`config.mk`:
```
export PLATFORM = ihp-sg13g2
export DESIGN_NAME = mem_stage
export DESIGN_NICKNAME = d
export VERILOG_FILES = /design/src/rtl/mem_stage.sv
export SDC_FILE = /design/constraint.sdc
export NUM_CORES = 1
export LEC_CHECK = 0
export BUFFER_PORTS_ARGS = -buffer_cell sg13g2_buf_2
export CORE_MARGIN = 20
export CORE_UTILIZATION = 30
export CTS_CLUSTER_DIAMETER = 200
export DETAILED_ROUTE_END_ITERATION = 7
export GPL_ROUTABILITY_DRIVEN = 0
export HOLD_SLACK_MARGIN = 0.06
export PLACE_DENSITY = 0.59
export RECOVER_POWER = 25
export SYNTH_ARGS = -nofsm -noshare
export SYNTH_HDL_FRONTEND = slang
export SYNTH_SLANG_ARGS = --single-unit
```
`constraint.sdc`:
```
create_clock -name clk -period 2.3 [get_ports clk]
set_input_delay 0.23 -clock clk [delete_from_list [all_inputs] [get_ports clk]]
set_output_delay 0.23 -clock clk [all_outputs]
set_load 0.03 [all_outputs]
```
`src/rtl/mem_stage.sv`:
```
// RV32I memory stage: issues one aligned data-memory access per load/store,
// stalls EX while the access is outstanding, and produces the writeback beat.
module mem_stage #(
  parameter int unsigned XLEN = 32
) (
  input  logic            clk,
  input  logic            reset,
  input  logic            ex_valid,
  input  logic [XLEN-1:0] ex_alu_result,
  input  logic [XLEN-1:0] ex_store_data,
  input  logic            ex_mem_read,
  input  logic            ex_mem_write,
  input  logic [2:0]      ex_funct3,
  input  logic [4:0]      ex_rd,
  input  logic            ex_reg_write,
  input  logic [1:0]      ex_wb_sel,
  input  logic [XLEN-1:0] ex_pc_plus4,
  output logic            mem_stall,
  output logic            dmem_req,
  output logic            dmem_we,
  output logic [XLEN-1:0] dmem_addr,
  output logic [XLEN-1:0] dmem_wdata,
  output logic [3:0]      dmem_be,
  input  logic            dmem_ready,
  input  logic [XLEN-1:0] dmem_rdata,
  output logic            wb_valid,
  output logic            wb_reg_write,
  output logic            misaligned_exc,
  output logic [4:0]      wb_rd,
  output logic [XLEN-1:0] wb_data
);

  localparam int unsigned BYTE_W = 8;
  localparam int unsigned HALF_W = 16;

  typedef enum logic {IDLE, ACCESS} state_e;

  state_e            state_q, state_d;
  logic              dmem_req_q, dmem_req_d;
  logic              dmem_we_q, dmem_we_d;
  logic [XLEN-1:0]   dmem_addr_q, dmem_addr_d;
  logic [XLEN-1:0]   dmem_wdata_q, dmem_wdata_d;
  logic [3:0]        dmem_be_q, dmem_be_d;
  logic              wb_valid_q, wb_valid_d;
  logic              wb_reg_write_q, wb_reg_write_d;
  logic              misaligned_exc_q, misaligned_exc_d;
  logic [4:0]        wb_rd_q, wb_rd_d;
  logic [XLEN-1:0]   wb_data_q, wb_data_d;
  logic [2:0]        acc_funct3_q, acc_funct3_d;
  logic [1:0]        acc_addr_lo_q, acc_addr_lo_d;
  logic [4:0]        acc_rd_q, acc_rd_d;
  logic              acc_reg_write_q, acc_reg_write_d;

  logic              is_mem_c;
  logic              illegal_c;
  logic [1:0]        addr_lo_c;
  logic [XLEN-1:0]   shifted_c;
  logic [XLEN-1:0]   load_data_c;

  // Decode legality of the memory op presented by EX.
  always_comb begin
    addr_lo_c = ex_alu_result[1:0];
    is_mem_c  = ex_mem_read | ex_mem_write;
    illegal_c = 1'b0;
    if (ex_mem_read && ex_mem_write) illegal_c = 1'b1;
    if (ex_mem_read && (ex_funct3 == 3'b011 || ex_funct3 == 3'b110 || ex_funct3 == 3'b111))
      illegal_c = 1'b1;
    if (ex_mem_write && ex_funct3 > 3'b010) illegal_c = 1'b1;
    if (ex_funct3[1:0] == 2'b01 && addr_lo_c[0]) illegal_c = 1'b1;
    if (ex_funct3[1:0] == 2'b10 && addr_lo_c != 2'b00) illegal_c = 1'b1;
  end

  // Halves are always aligned here, so one byte-granular shift serves every width.
  always_comb begin
    shifted_c = dmem_rdata >> {acc_addr_lo_q, 3'b000};
    case (acc_funct3_q)
      3'b000:  load_data_c = {{(XLEN-BYTE_W){shifted_c[BYTE_W-1]}}, shifted_c[BYTE_W-1:0]};
      3'b001:  load_data_c = {{(XLEN-HALF_W){shifted_c[HALF_W-1]}}, shifted_c[HALF_W-1:0]};
      3'b100:  load_data_c = {{(XLEN-BYTE_W){1'b0}}, shifted_c[BYTE_W-1:0]};
      3'b101:  load_data_c = {{(XLEN-HALF_W){1'b0}}, shifted_c[HALF_W-1:0]};
      default: load_data_c = shifted_c;
    endcase
  end

  always_comb begin
    state_d          = state_q;
    dmem_req_d       = dmem_req_q;
    dmem_we_d        = dmem_we_q;
    dmem_addr_d      = dmem_addr_q;
    dmem_wdata_d     = dmem_wdata_q;
    dmem_be_d        = dmem_be_q;
    wb_valid_d       = 1'b0;
    misaligned_exc_d = 1'b0;
    wb_reg_write_d   = wb_reg_write_q;
    wb_rd_d          = wb_rd_q;
    wb_data_d        = wb_data_q;
    acc_funct3_d     = acc_funct3_q;
    acc_addr_lo_d    = acc_addr_lo_q;
    acc_rd_d         = acc_rd_q;
    acc_reg_write_d  = acc_reg_write_q;

    case (state_q)
      IDLE: begin
        if (ex_valid) begin
          if (!is_mem_c) begin
            wb_valid_d     = 1'b1;
            wb_rd_d        = ex_rd;
            wb_reg_write_d = ex_reg_write && (ex_rd != 5'd0);
            case (ex_wb_sel)
              2'b00:   wb_data_d = ex_alu_result;
              2'b10:   wb_data_d = ex_pc_plus4;
              default: wb_data_d = '0;
            endcase
          end else if (illegal_c) begin
            wb_valid_d       = 1'b1;
            misaligned_exc_d = 1'b1;
            wb_reg_write_d   = 1'b0;
            wb_rd_d          = ex_rd;
          end else begin
            state_d         = ACCESS;
            dmem_req_d      = 1'b1;
            dmem_we_d       = ex_mem_write;
            dmem_addr_d     = {ex_alu_result[XLEN-1:2], 2'b00};
            acc_funct3_d    = ex_funct3;
            acc_addr_lo_d   = addr_lo_c;
            acc_rd_d        = ex_rd;
            acc_reg_write_d = ex_reg_write && (ex_rd != 5'd0) && ex_mem_read;
            case (ex_funct3[1:0])
              2'b00: begin
                dmem_be_d    = 4'b0001 << addr_lo_c;
                dmem_wdata_d = {4{ex_store_data[BYTE_W-1:0]}};
              end
              2'b01: begin
                dmem_be_d    = 4'b0011 << addr_lo_c;
                dmem_wdata_d = {2{ex_store_data[HALF_W-1:0]}};
              end
              default: begin
                dmem_be_d    = 4'b1111;
                dmem_wdata_d = ex_store_data;
              end
            endcase
          end
        end
      end
      ACCESS: begin
        if (dmem_ready) begin
          state_d        = IDLE;
          dmem_req_d     = 1'b0;
          wb_valid_d     = 1'b1;
          wb_rd_d        = acc_rd_q;
          wb_reg_write_d = acc_reg_write_q;
          if (!dmem_we_q) wb_data_d = load_data_c;
        end
      end
      default: state_d = IDLE;
    endcase
  end

  always_ff @(posedge clk or posedge reset) begin
    if (reset) begin
      state_q          <= IDLE;
      dmem_req_q       <= 1'b0;
      dmem_we_q        <= 1'b0;
      dmem_addr_q      <= '0;
      dmem_wdata_q     <= '0;
      dmem_be_q        <= '0;
      wb_valid_q       <= 1'b0;
      wb_reg_write_q   <= 1'b0;
      misaligned_exc_q <= 1'b0;
      wb_rd_q          <= '0;
      wb_data_q        <= '0;
      acc_funct3_q     <= '0;
      acc_addr_lo_q    <= '0;
      acc_rd_q         <= '0;
      acc_reg_write_q  <= 1'b0;
    end else begin
      state_q          <= state_d;
      dmem_req_q       <= dmem_req_d;
      dmem_we_q        <= dmem_we_d;
      dmem_addr_q      <= dmem_addr_d;
      dmem_wdata_q     <= dmem_wdata_d;
      dmem_be_q        <= dmem_be_d;
      wb_valid_q       <= wb_valid_d;
      wb_reg_write_q   <= wb_reg_write_d;
      misaligned_exc_q <= misaligned_exc_d;
      wb_rd_q          <= wb_rd_d;
      wb_data_q        <= wb_data_d;
      acc_funct3_q     <= acc_funct3_d;
      acc_addr_lo_q    <= acc_addr_lo_d;
      acc_rd_q         <= acc_rd_d;
      acc_reg_write_q  <= acc_reg_write_d;
    end
  end

  assign mem_stall      = (state_q == ACCESS);
  assign dmem_req       = dmem_req_q;
  assign dmem_we        = dmem_we_q;
  assign dmem_addr      = dmem_addr_q;
  assign dmem_wdata     = dmem_wdata_q;
  assign dmem_be        = dmem_be_q;
  assign wb_valid       = wb_valid_q;
  assign wb_reg_write   = wb_reg_write_q;
  assign misaligned_exc = misaligned_exc_q;
  assign wb_rd          = wb_rd_q;
  assign wb_data        = wb_data_q;

endmodule

```
==> qor.csv, run 1 <==
stage,metric,value,unit
status,status,"complete, but fails checks",
status,violations,fanout limit,
critical_path,cp_top_family,buffers and inverters,
sta,rsz0062_at_grt,false,
critical_path,r2r_start,mem_stall,
synth,netlist.area_leader.share,0.4955,
sta,period_needed,1.773,ns
critical_path,crit_start,mem_stall,
critical_path,cp_num_buf_inv,3,
sta,slew_headroom,0.7753,
cells_and_area,multi_input_area,5080,sq um
synth,synthCells,555,
clock_tree,clock_path_buffers,3,
sta,fin_skew,0.007640,ns
clock_tree,cts_setup_buffers,0,
power,power_density,554.6,nW/um^2
critical_path,reg2reg_slack,0.53,ns
sta,tightest_slew,0.5635,ns
route,firstDrtPassIters,4,
synth,ys.flop_type,dfrbpq_1,
power,swShare,0.2551,
clock_tree,root_buffer,buf_8,
critical_path,cp-end-kind,flip-flop,
floorplan,fp.dieH,238.9,microns
cells_and_area,register_area,5879,sq um
synth,synth_warnings,1,
route,detail_route.wl_per_cell,36.14,microns
global_routing,grt_pass1_wl,48150,microns
placed_design,dpl.hpwl,27580,microns
route,vias,5397,
sta,drv_fanout,1,
clock_tree,cts_tree,done,
clock_tree,htreeDepth,5,
floorplan,n_tap_cell,0,
sta,min_period_over_period,0.7709,
global_routing,grt_pass1_vias,6125,
synth,ys_types,32,
global_routing,antenna_found_initial,0,
floorplan,initial_core_util,0.3104,
sta,tns,0,ns
route,drt_iter0_markers,212,
sta,hold_viol,0,
power,pwr-share-seq,0.436,
floorplan,dieWidth,238.9,microns
power,switching_power,2.277,mW
global_routing,overflow,0,
power,p_total,8.926,mW
clock_tree,cts_sinks,120,
critical_path,startpoint_type,flip-flop,
route,metal3_length,16330,microns
power,pwr-share-clk,0.324,
synth,synth_area,11860,sq um
synth,ys_ff_latch,120,
critical_path,rr_worst_depth,7,
route,vias_per_cell,5.809,
floorplan,die_area,57060,sq um
synth,syn_area_per_cell,21.38,sq um
synth,seq_area_frac_synth,0.4955,
global_routing,grt_max_degree,17,
critical_path,cp.arrival,1.99,ns
synth,ys_top_cells_by_area,"dfrbpq_1 50%, mux2_1 26%, buf_16 3.1%",
route,metal4_length,685,microns
cells_and_area,diodes,0,
floorplan,io_pins,256,
critical_path,slowest_delay,0.31,ns
route,drc,0,
critical_path,critPathKind,reg2reg,
sta,fmax,564.0,MHz
critical_path,required,2.52,ns
cells_and_area,syn_to_final_growth,35.66,%
clock_tree,clk_pin_slew,0.02,ns
route,drt_wl_total,33580,microns
critical_path,cp.depth,7,
cells_and_area,final_cell_mix,"257 x buf_2, 167 x mux2_1, 120 x dfrbpq_1",
power,p_leak,1510,nW
route,ant_nets,0,
floorplan,rows,51,
job,max-cap-violations,0,
cells_and_area,nFillCells,2293,
cells_and_area,drive_gt1_frac,0.3423,
synth,synth_area_leader_cell,dfrbpq_1,
cells_and_area,layout_commonest_cell,buf_2,
route,metal2_length,16570,microns
power,pwr-share-comb,0.239,
sta,slew_viol_final,0,
global_routing,grt_use_total,0.07693,
floorplan,core_region_area,38220,sq um
critical_path,rr_endpoint,wb_data[11],
critical_path,slowest_stage,nand3b_1,
worst_hold_path,hold_class,in2reg,
power,intPower,6.648,mW
power,peakVddDrop,8.544,mV
sta,finalSetupViolCount,0,
critical_path,path_cells,buf_1 > nand3b_1 > o21ai_1 > buf_1 > buf_1 > nor2_1 > a221oi_1,
critical_path,cp_common_cell,buf_1,
clock_tree,clk_latency,0.37,ns
clock_tree,cts_made_buffers,49,
cells_and_area,finalNetCount,1068,
critical_path,cp-endpoint,wb_data[11],
critical_path,worstPathMaxFanout,8,
placed_design,io_buffers,253,
cell type report:
type,instances,area share
Multi-Input combinational cell,376,0.3156
Clock buffer,49,0.09345
Inverter,12,0.004171
Tie cell,2,0.0009018
Timing Repair Buffer,362,0.2179
Clock inverter,8,0.002705
Sequential cell,120,0.3652
flip-flops by register name, indices dropped and copies added (netlist names):
| register | cells |
|---|---|
| wb_valid | 1 |
| acc_funct3_q | 3 |
| dmem_addr | 30 |
| wb_rd | 5 |
| dmem_we | 1 |
| wb_reg_write | 1 |
| dmem_wdata | 32 |
| acc_rd_q | 5 |
| dmem_be | 4 |
| acc_reg_write_q | 1 |
| wb_data | 32 |
| dmem_req | 1 |
| mem_stall | 1 |
| misaligned_exc | 1 |
| acc_addr_lo_q | 2 |
routing by layer:
metal | global-route usage | part of all wire | up-vias
Metal4 | 0 | 0.020 | 0
Metal1 | - | - | 2843
Metal3 | 0.1358 | 0.49 | 64
Metal2 | 0.1754 | 0.49 | 2490
Metal5 | 0 | 0 | -
synth_stat cells, types with 8 or more instances:
| library cell | instances |
|---|---|
| buf_16 | 8 |
| dfrbpq_1 | 120 |
| a221oi_1 | 23 |
| buf_8 | 8 |
| a22oi_1 | 16 |
| nor2b_1 | 10 |
| buf_2 | 12 |
| buf_1 | 13 |
| inv_1 | 11 |
| nand2_1 | 33 |
| a21oi_1 | 26 |
| nor2_1 | 38 |
| or2_1 | 8 |
| mux2_1 | 167 |
| o21ai_1 | 26 |
cell families after synthesis:
kind of cell	after synthesis	synth area share
multiplexers	169	0.2618
flip-flops	120	0.4955
AND/OR/NAND/NOR	111	0.07846
AO/OA/AOI/OAI	96	0.08819
buffers and inverters	58	0.07540
other	1	0.0006117
through the flow:
| stage | setup WS, ns | utilization | hold slack, ns | instances | cell area, sq um |
|---|---|---|---|---|---|
| 3_3_place_gp | 0.5098 | 0.3625 | 0.2930 | 829 | 13850 |
| 2_1_floorplan | 0.8097 | - | 0.2978 | 556 | 11870 |
| 3_5_place_dp | 0.4968 | 0.3625 | 0.2946 | 829 | 13850 |
| 6_report | 0.5269 | 0.4212 | 0.07995 | 929 | 16100 |
| 5_1_grt | 0.3256 | 0.4212 | 0.06221 | 929 | 16100 |
| 4_1_cts | 0.4833 | 0.4196 | 0.06015 | 925 | 16040 |
power by group through the flow:
stage	combinational [mW]	clock [mW]	sequential, mW
6_report	2.14	2.90	3.89
5_1_grt	2.30	3.05	3.95
4_1_cts	2.16	2.93	3.90
3_5_place_dp	2.12	0	3.91
3_3_place_gp	2.11	0	3.91
2_1_floorplan	0.852	0	4.38
how the worst min path moves through the flow:
stage / from / end / slack [ns] / cells after the start
after floorplan: acc_reg_write_q / acc_reg_write_q / 0.30 / 1
after global routing: ex_store_data[4] / dmem_wdata[4] / 0.06 / 2
after detailed placement: wb_data[7] / wb_data[7] / 0.29 / 2
after global placement: wb_data[2] / wb_data[2] / 0.29 / 2
final: ex_alu_result[5] / dmem_addr[5] / 0.08 / 2
after CTS: ex_rd[3] / acc_rd_q[3] / 0.06 / 2
what timing repair did:
action,CTS,global route
hold endpoints to repair,39,4
hold buffers,39,4
setup endpoints to repair,0,0
gates resized for setup,0,0
(Power assumes the default switching activity.)
==> inputs of run 2 (changes only) <==
clock period = 1.56 ns   (was 2.3 ns; I/O delays follow)
==> run 2 against run 1 <==
Total power up 48%; critical path depth fell by 4; sequential power up 47%; setup slack got worse by 0.41 ns; core utilization rose by 1.9 points; final area grew 4.4%; via count grew 5.5%; critical path type is now reg2out; the run still ends with fanout limit unresolved; worst hold slack better by 0.0096 ns.
==> qor.csv, run 2 (same netlist as run 1, synthesis figures left out) <==
stage,metric,value,unit,change
status,status,"complete, but fails checks",,unchanged
status,violations,fanout limit,,unchanged
sta,fin_skew,0.005635,ns,was 0.007640 ns
sta,period_needed,1.440,ns,
job,max-cap-violations,0,,unchanged
global_routing,grt_pass1_vias,6332,,was 6125
global_routing,overflow,0,,unchanged
clock_tree,root_buffer,buf_8,,unchanged
sta,hold_viol,0,,unchanged
sta,tns,0,ns,unchanged
route,drc,0,,unchanged
route,vias_per_cell,5.822,,was 5.809
power,power_density,787.9,nW/um^2,was 554.6 nW/um^2
route,ant_nets,0,,unchanged
floorplan,dieWidth,238.9,microns,unchanged
worst_hold_path,holdPathEnd,dmem_wdata[29],,was dmem_addr[5]
critical_path,worstPathMaxFanout,8,,unchanged
cells_and_area,layout_commonest_cell,buf_2,,unchanged
floorplan,n_tap_cell,0,,unchanged
route,top_layer,Metal4,,unchanged
route,metal4_length,931,microns,was 685 microns
cells_and_area,syn_to_final_growth,41.64,%,was 35.66%
critical_path,cp-end-kind,output pin,,was flip-flop
worst_hold_path,hold_class,in2reg,,unchanged
route,metal3_length,16220,microns,was 16330 microns
floorplan,fp.dieH,238.9,microns,unchanged
cells_and_area,finalNetCount,1117,,was 1068
route,drt_wl_total,34120,microns,was 33580 microns
power,peakVddDrop,28.09,mV,was 8.544 mV
global_routing,grt_use_total,0.07899,,was 0.07693
clock_tree,clk_pin_slew,0.02,ns,about the same
power,p_leak,1482,nW,was 1510 nW
clock_tree,clk_latency,0.37,ns,about the same
clock_tree,clock_path_buffers,3,,unchanged
cells_and_area,nFillCells,2246,,was 2293
sta,min_period_over_period,0.9233,,
clock_tree,cts_made_buffers,49,,unchanged
critical_path,rr_worst_depth,6,,was 7
cells_and_area,finish.utilization,0.4397,,was 0.4212
route,firstDrtPassIters,4,,unchanged
cells_and_area,final_cell_mix,"263 x buf_2, 167 x mux2_1, 120 x dfrbpq_1",,"was 257 x buf_2, 167 x mux2_1, 120 x dfrbpq_1"
sta,tightest_slew,0.4611,ns,was 0.5635 ns
sta,drv_fanout,1,,unchanged
critical_path,startpoint_type,flip-flop,,unchanged
global_routing,antenna_found_initial,0,,unchanged
global_routing,grt_max_degree,17,,unchanged
floorplan,die_area,57060,sq um,unchanged
worst_hold_path,min_from,ex_store_data[29],,was ex_alu_result[5]
route,detail_route.wl_per_cell,34.89,microns,was 36.14 microns
worst_hold_path,hold_depth,4,,was 2
sta,fmax,694.3,MHz,
clock_tree,cts_tree,done,,unchanged
clock_tree,htreeDepth,5,,unchanged
floorplan,rows,51,,unchanged
floorplan,initial_core_util,0.3104,,unchanged
critical_path,critPathKind,reg2out,,was reg2reg
cells_and_area,multi_input_area,5084,sq um,was 5080 sq um
critical_path,cp.arrival,1.28,ns,was 1.99 ns
sta,rsz0062_at_grt,false,,unchanged
clock_tree,cts_sinks,120,,unchanged
sta,finalSetupViolCount,0,,unchanged
sta,slew_viol_final,0,,unchanged
sta,slew_headroom,0.8161,,was 0.7753
placed_design,dpl.hpwl,27390,microns,was 27580 microns
critical_path,required,1.40,ns,was 2.52 ns
floorplan,core_region_area,38220,sq um,unchanged
clock_tree,cts_setup_buffers,0,,unchanged
route,drt_iter0_markers,221,,was 212
route,vias,5694,,was 5397
global_routing,grt_pass1_wl,49800,microns,was 48150 microns
cells_and_area,register_area,5879,sq um,unchanged
floorplan,io_pins,256,,unchanged
cells_and_area,drive_gt1_frac,0.3354,,was 0.3423
critical_path,r2r_start,acc_addr_lo_q[0],,was mem_stall
route,metal2_length,16970,microns,was 16570 microns
cells_and_area,diodes,0,,unchanged
critical_path,rr_endpoint,wb_data[5],,was wb_data[11]
clock_tree,cts_resized,0,,unchanged
placed_design,io_buffers,253,,unchanged
critical_path,reg2reg_slack,0.16,ns,was 0.53 ns
==> run 2: worst max path at each step <==
stage                       endpoint  slack (ns)  cells past startpoint        startpoint
floorplan           acc_addr_lo_q[0]        0.14                      1             reset
global placement          wb_data[5]        0.22                      6  acc_addr_lo_q[0]
detailed placement        wb_data[5]        0.20                      6  acc_addr_lo_q[0]
CTS                        mem_stall        0.08                      3         mem_stall
global route               mem_stall        0.02                      3         mem_stall
finish                     mem_stall        0.12                      3         mem_stall
==> run 2: routing by layer <==
metal   global-route usage  vias up
Metal3              0.1342      102
Metal1                   -     2934
Metal2              0.1855     2658
Metal5                   0        -
Metal4            0.001441        0
==> run 2: cell type report <==
class / instances / area share
Clock buffer: 49 / 0.08951
Tie cell: 2 / 0.0008637
Sequential cell: 120 / 0.3498
Inverter: 12 / 0.003995
Clock inverter: 8 / 0.002591
Timing Repair Buffer: 411 / 0.2507
Multi-Input combinational cell: 376 / 0.3025
==> run 2: critical path: stages (launching register included) <==
cell and delay, ns:
dfrbpq_1 0.23, buf_1 0.23, buf_1 0.27, buf_2 0.19
==> run 2: through the flow <==
step                      power, mW  hold slack, ns  setup WS, ns  std cells  instance area, sq um
after floorplan               7.711          0.2640        0.1437        556                 11870
after global placement        8.884          0.2928        0.2164        843                 14030
after detailed placement      8.896          0.2941        0.1953        844                 14040
after CTS                     13.33         0.06163       0.08392        978                 16840
after global routing          13.79         0.06188       0.01840        978                 16810
final                         13.24         0.08958        0.1197        978                 16810
==> run 2: what timing repair did <==
action,CTS,global route
endpoints found under the setup margin,0,0
hold buffers,77,0
hold endpoints to repair,77,0
==> run 2: power by group <==
part	internal (mW)	switching [mW]
registers	5.37	0.348
clock network	3.05	1.24
logic	1.44	1.79
total	9.86	3.38
==> inputs of run 3 (changes only) <==
CORE_UTILIZATION = 36   (was 30)
PLACE_DENSITY = 0.68   (was 0.59)
==> run 3 against run 2 <==
The flow still finishes with violations (fanout limit); largest power group unchanged; sequential share of layout area is 0.40 points higher; global-route usage is 0.90 points higher; combinational power hardly changed; final area is 1.1% lower; sequential cell count stayed put; setup slack better by 0.084 ns.
==> qor.csv, run 3 (same netlist as run 1, synthesis figures left out) <==
stage,metric,value,unit,change
status,status,"complete, but fails checks",,unchanged
status,violations,fanout limit,,unchanged
route,drt_wl_total,33400,microns,was 34120 microns
sta,min_period_over_period,0.8693,,was 0.9233
global_routing,grt_pass1_vias,6053,,was 6332
placed_design,dp_cells,836,,was 844
worst_hold_path,hold_class,in2reg,,unchanged
route,drc,0,,unchanged
job,max-cap-violations,0,,unchanged
floorplan,fp.dieH,221.5,microns,was 238.9 microns
cells_and_area,syn_to_final_growth,40.05,%,was 41.64%
floorplan,die_area,49080,sq um,was 57060 sq um
cells_and_area,final_cell_mix,"257 x buf_2, 167 x mux2_1, 120 x dfrbpq_1",,"was 263 x buf_2, 167 x mux2_1, 120 x dfrbpq_1"
global_routing,grt_max_degree,17,,unchanged
critical_path,r2r_start,acc_addr_lo_q[0],,unchanged
clock_tree,cts_setup_buffers,0,,unchanged
sta,hold_viol,0,,unchanged
global_routing,antenna_found_initial,0,,unchanged
cells_and_area,diodes,0,,unchanged
placed_design,dpl.hpwl,25940,microns,was 27390 microns
floorplan,dieWidth,221.5,microns,was 238.9 microns
floorplan,n_tap_cell,0,,unchanged
worst_hold_path,min_from,ex_store_data[19],,was ex_store_data[29]
clock_tree,cts_made_buffers,49,,unchanged
power,power_density,795.6,nW/um^2,was 787.9 nW/um^2
sta,fin_ws,0.2039,ns,was 0.1197 ns
cells_and_area,drive_gt1_frac,0.3295,,was 0.3354
global_routing,grt_use_total,0.08801,,was 0.07899
critical_path,critPathKind,in2reg,,was reg2out
cells_and_area,fin_area,16620,sq um,was 16810 sq um
sta,period_needed,1.356,ns,was 1.440 ns
floorplan,initial_core_util,0.3690,,was 0.3104
clock_tree,clk_latency,0.36,ns,was 0.37 ns
power,p_leak,1124,nW,was 1482 nW
cells_and_area,layout_commonest_cell,buf_2,,unchanged
route,drt_iter0_markers,253,,was 221
sta,rsz0062_at_grt,false,,unchanged
floorplan,core_region_area,32150,sq um,was 38220 sq um
critical_path,worstPathMaxFanout,8,,unchanged
critical_path,required,1.80,ns,was 1.40 ns
clock_tree,clock_path_buffers,3,,unchanged
route,ant_nets,0,,unchanged
floorplan,io_pins,256,,unchanged
critical_path,startpoint_type,input pin,,was flip-flop
critical_path,cp-end-kind,flip-flop,,was output pin
global_routing,grt_pass1_wl,47440,microns,was 49800 microns
placed_design,place_area,13910,sq um,was 14040 sq um
route,vias_per_cell,5.917,,was 5.822
clock_tree,cts_resized,0,,unchanged
global_routing,overflow,0,,unchanged
placed_design,io_buffers,253,,unchanged
sta,tns,0,ns,unchanged
critical_path,crit_start,ex_mem_write,,was mem_stall
sta,slew_viol_final,0,,unchanged
critical_path,cp.arrival,1.60,ns,was 1.28 ns
route,firstDrtPassIters,4,,unchanged
route,vias,5710,,was 5694
sta,slew_headroom,0.8133,,was 0.8161
clock_tree,cts_tree,done,,unchanged
cells_and_area,layout.cells.non_filler,965,,was 978
cells_and_area,finalNetCount,1104,,was 1117
sta,fmax,737.4,MHz,was 694.3 MHz
clock_tree,cts_sinks,120,,unchanged
sta,drv_fanout,1,,unchanged
cells_and_area,nFillCells,1734,,was 2246
clock_tree,htreeDepth,5,,unchanged
clock_tree,root_buffer,buf_8,,unchanged
sta,fin_skew,0.004926,ns,was 0.005635 ns
sta,finalSetupViolCount,0,,unchanged
power,peakVddDrop,8.989,mV,was 28.09 mV
clock_tree,clk_pin_slew,0.02,ns,about the same
cells_and_area,finish.utilization,0.5168,,was 0.4397
clock_tree,cts_hold_buffers,72,,was 77
floorplan,rows,47,,was 51
placed_design,place_ws,0.2199,ns,was 0.1953 ns
route,detail_route.wl_per_cell,34.61,microns,was 34.89 microns
sta,tightest_slew,0.4682,ns,was 0.4611 ns
run 3: where the power goes:
group	internal, mW	switching, mW	total (mW)
combinational	1.42	1.80	3.23
clock	3.05	1.22	4.27
sequential	5.37	0.357	5.73
total	9.85	3.37	13.2
run 3: path summary, 6_finish.rpt:
check	end	slack [ns]	cells after the start
max	dmem_addr[14]	0.20	8
min	dmem_wdata[19]	0.08	3
max reg2reg	wb_data[22]	0.21	4
min reg2reg	wb_data[0]	0.30	2
max in group asynchronous	wb_data[6]	0.73	5
min in group asynchronous	dmem_wdata[4]	0.31	3
run 3: per-layer routing:
layer   global-route usage  up-vias  wire length [microns]
Metal2              0.2088     2680                  16620
Metal4            0.001809        5                    792
Metal3              0.1479      116                  15960
Metal1                   -     2909                      -
Metal5                   0        -                     34
run 3: layout make-up:
cell class / count / area [sq um] / share of cell area
clock buffers: 49 / 1504 / 0.09052
clock inverters: 8 / 43.55 / 0.002621
inverters: 12 / 67.13 / 0.004040
multi-input cells: 376 / 5084 / 0.3060
flip-flops and latches: 120 / 5879 / 0.3538
tie cells: 2 / 14.52 / 0.0008736
repair buffers: 398 / 4024 / 0.2422
run 3: worst max-delay path, stage by stage:
cell and delay (ns):
dlygate4sd3_1 0.36, buf_2 0.10, or2_1 0.13, nand2_1 0.10, nor3_2 0.12, buf_2 0.17
buf_1 0.24, mux2_1 0.22
run 3: metrics by stage:
stage,hold WS (ns),power (mW)
floorplan,0.2640,7.711
global placement,0.2920,8.818
detailed placement,0.2996,8.848
CTS,0.06020,13.27
global route,0.06467,13.72
finish,0.08179,13.22
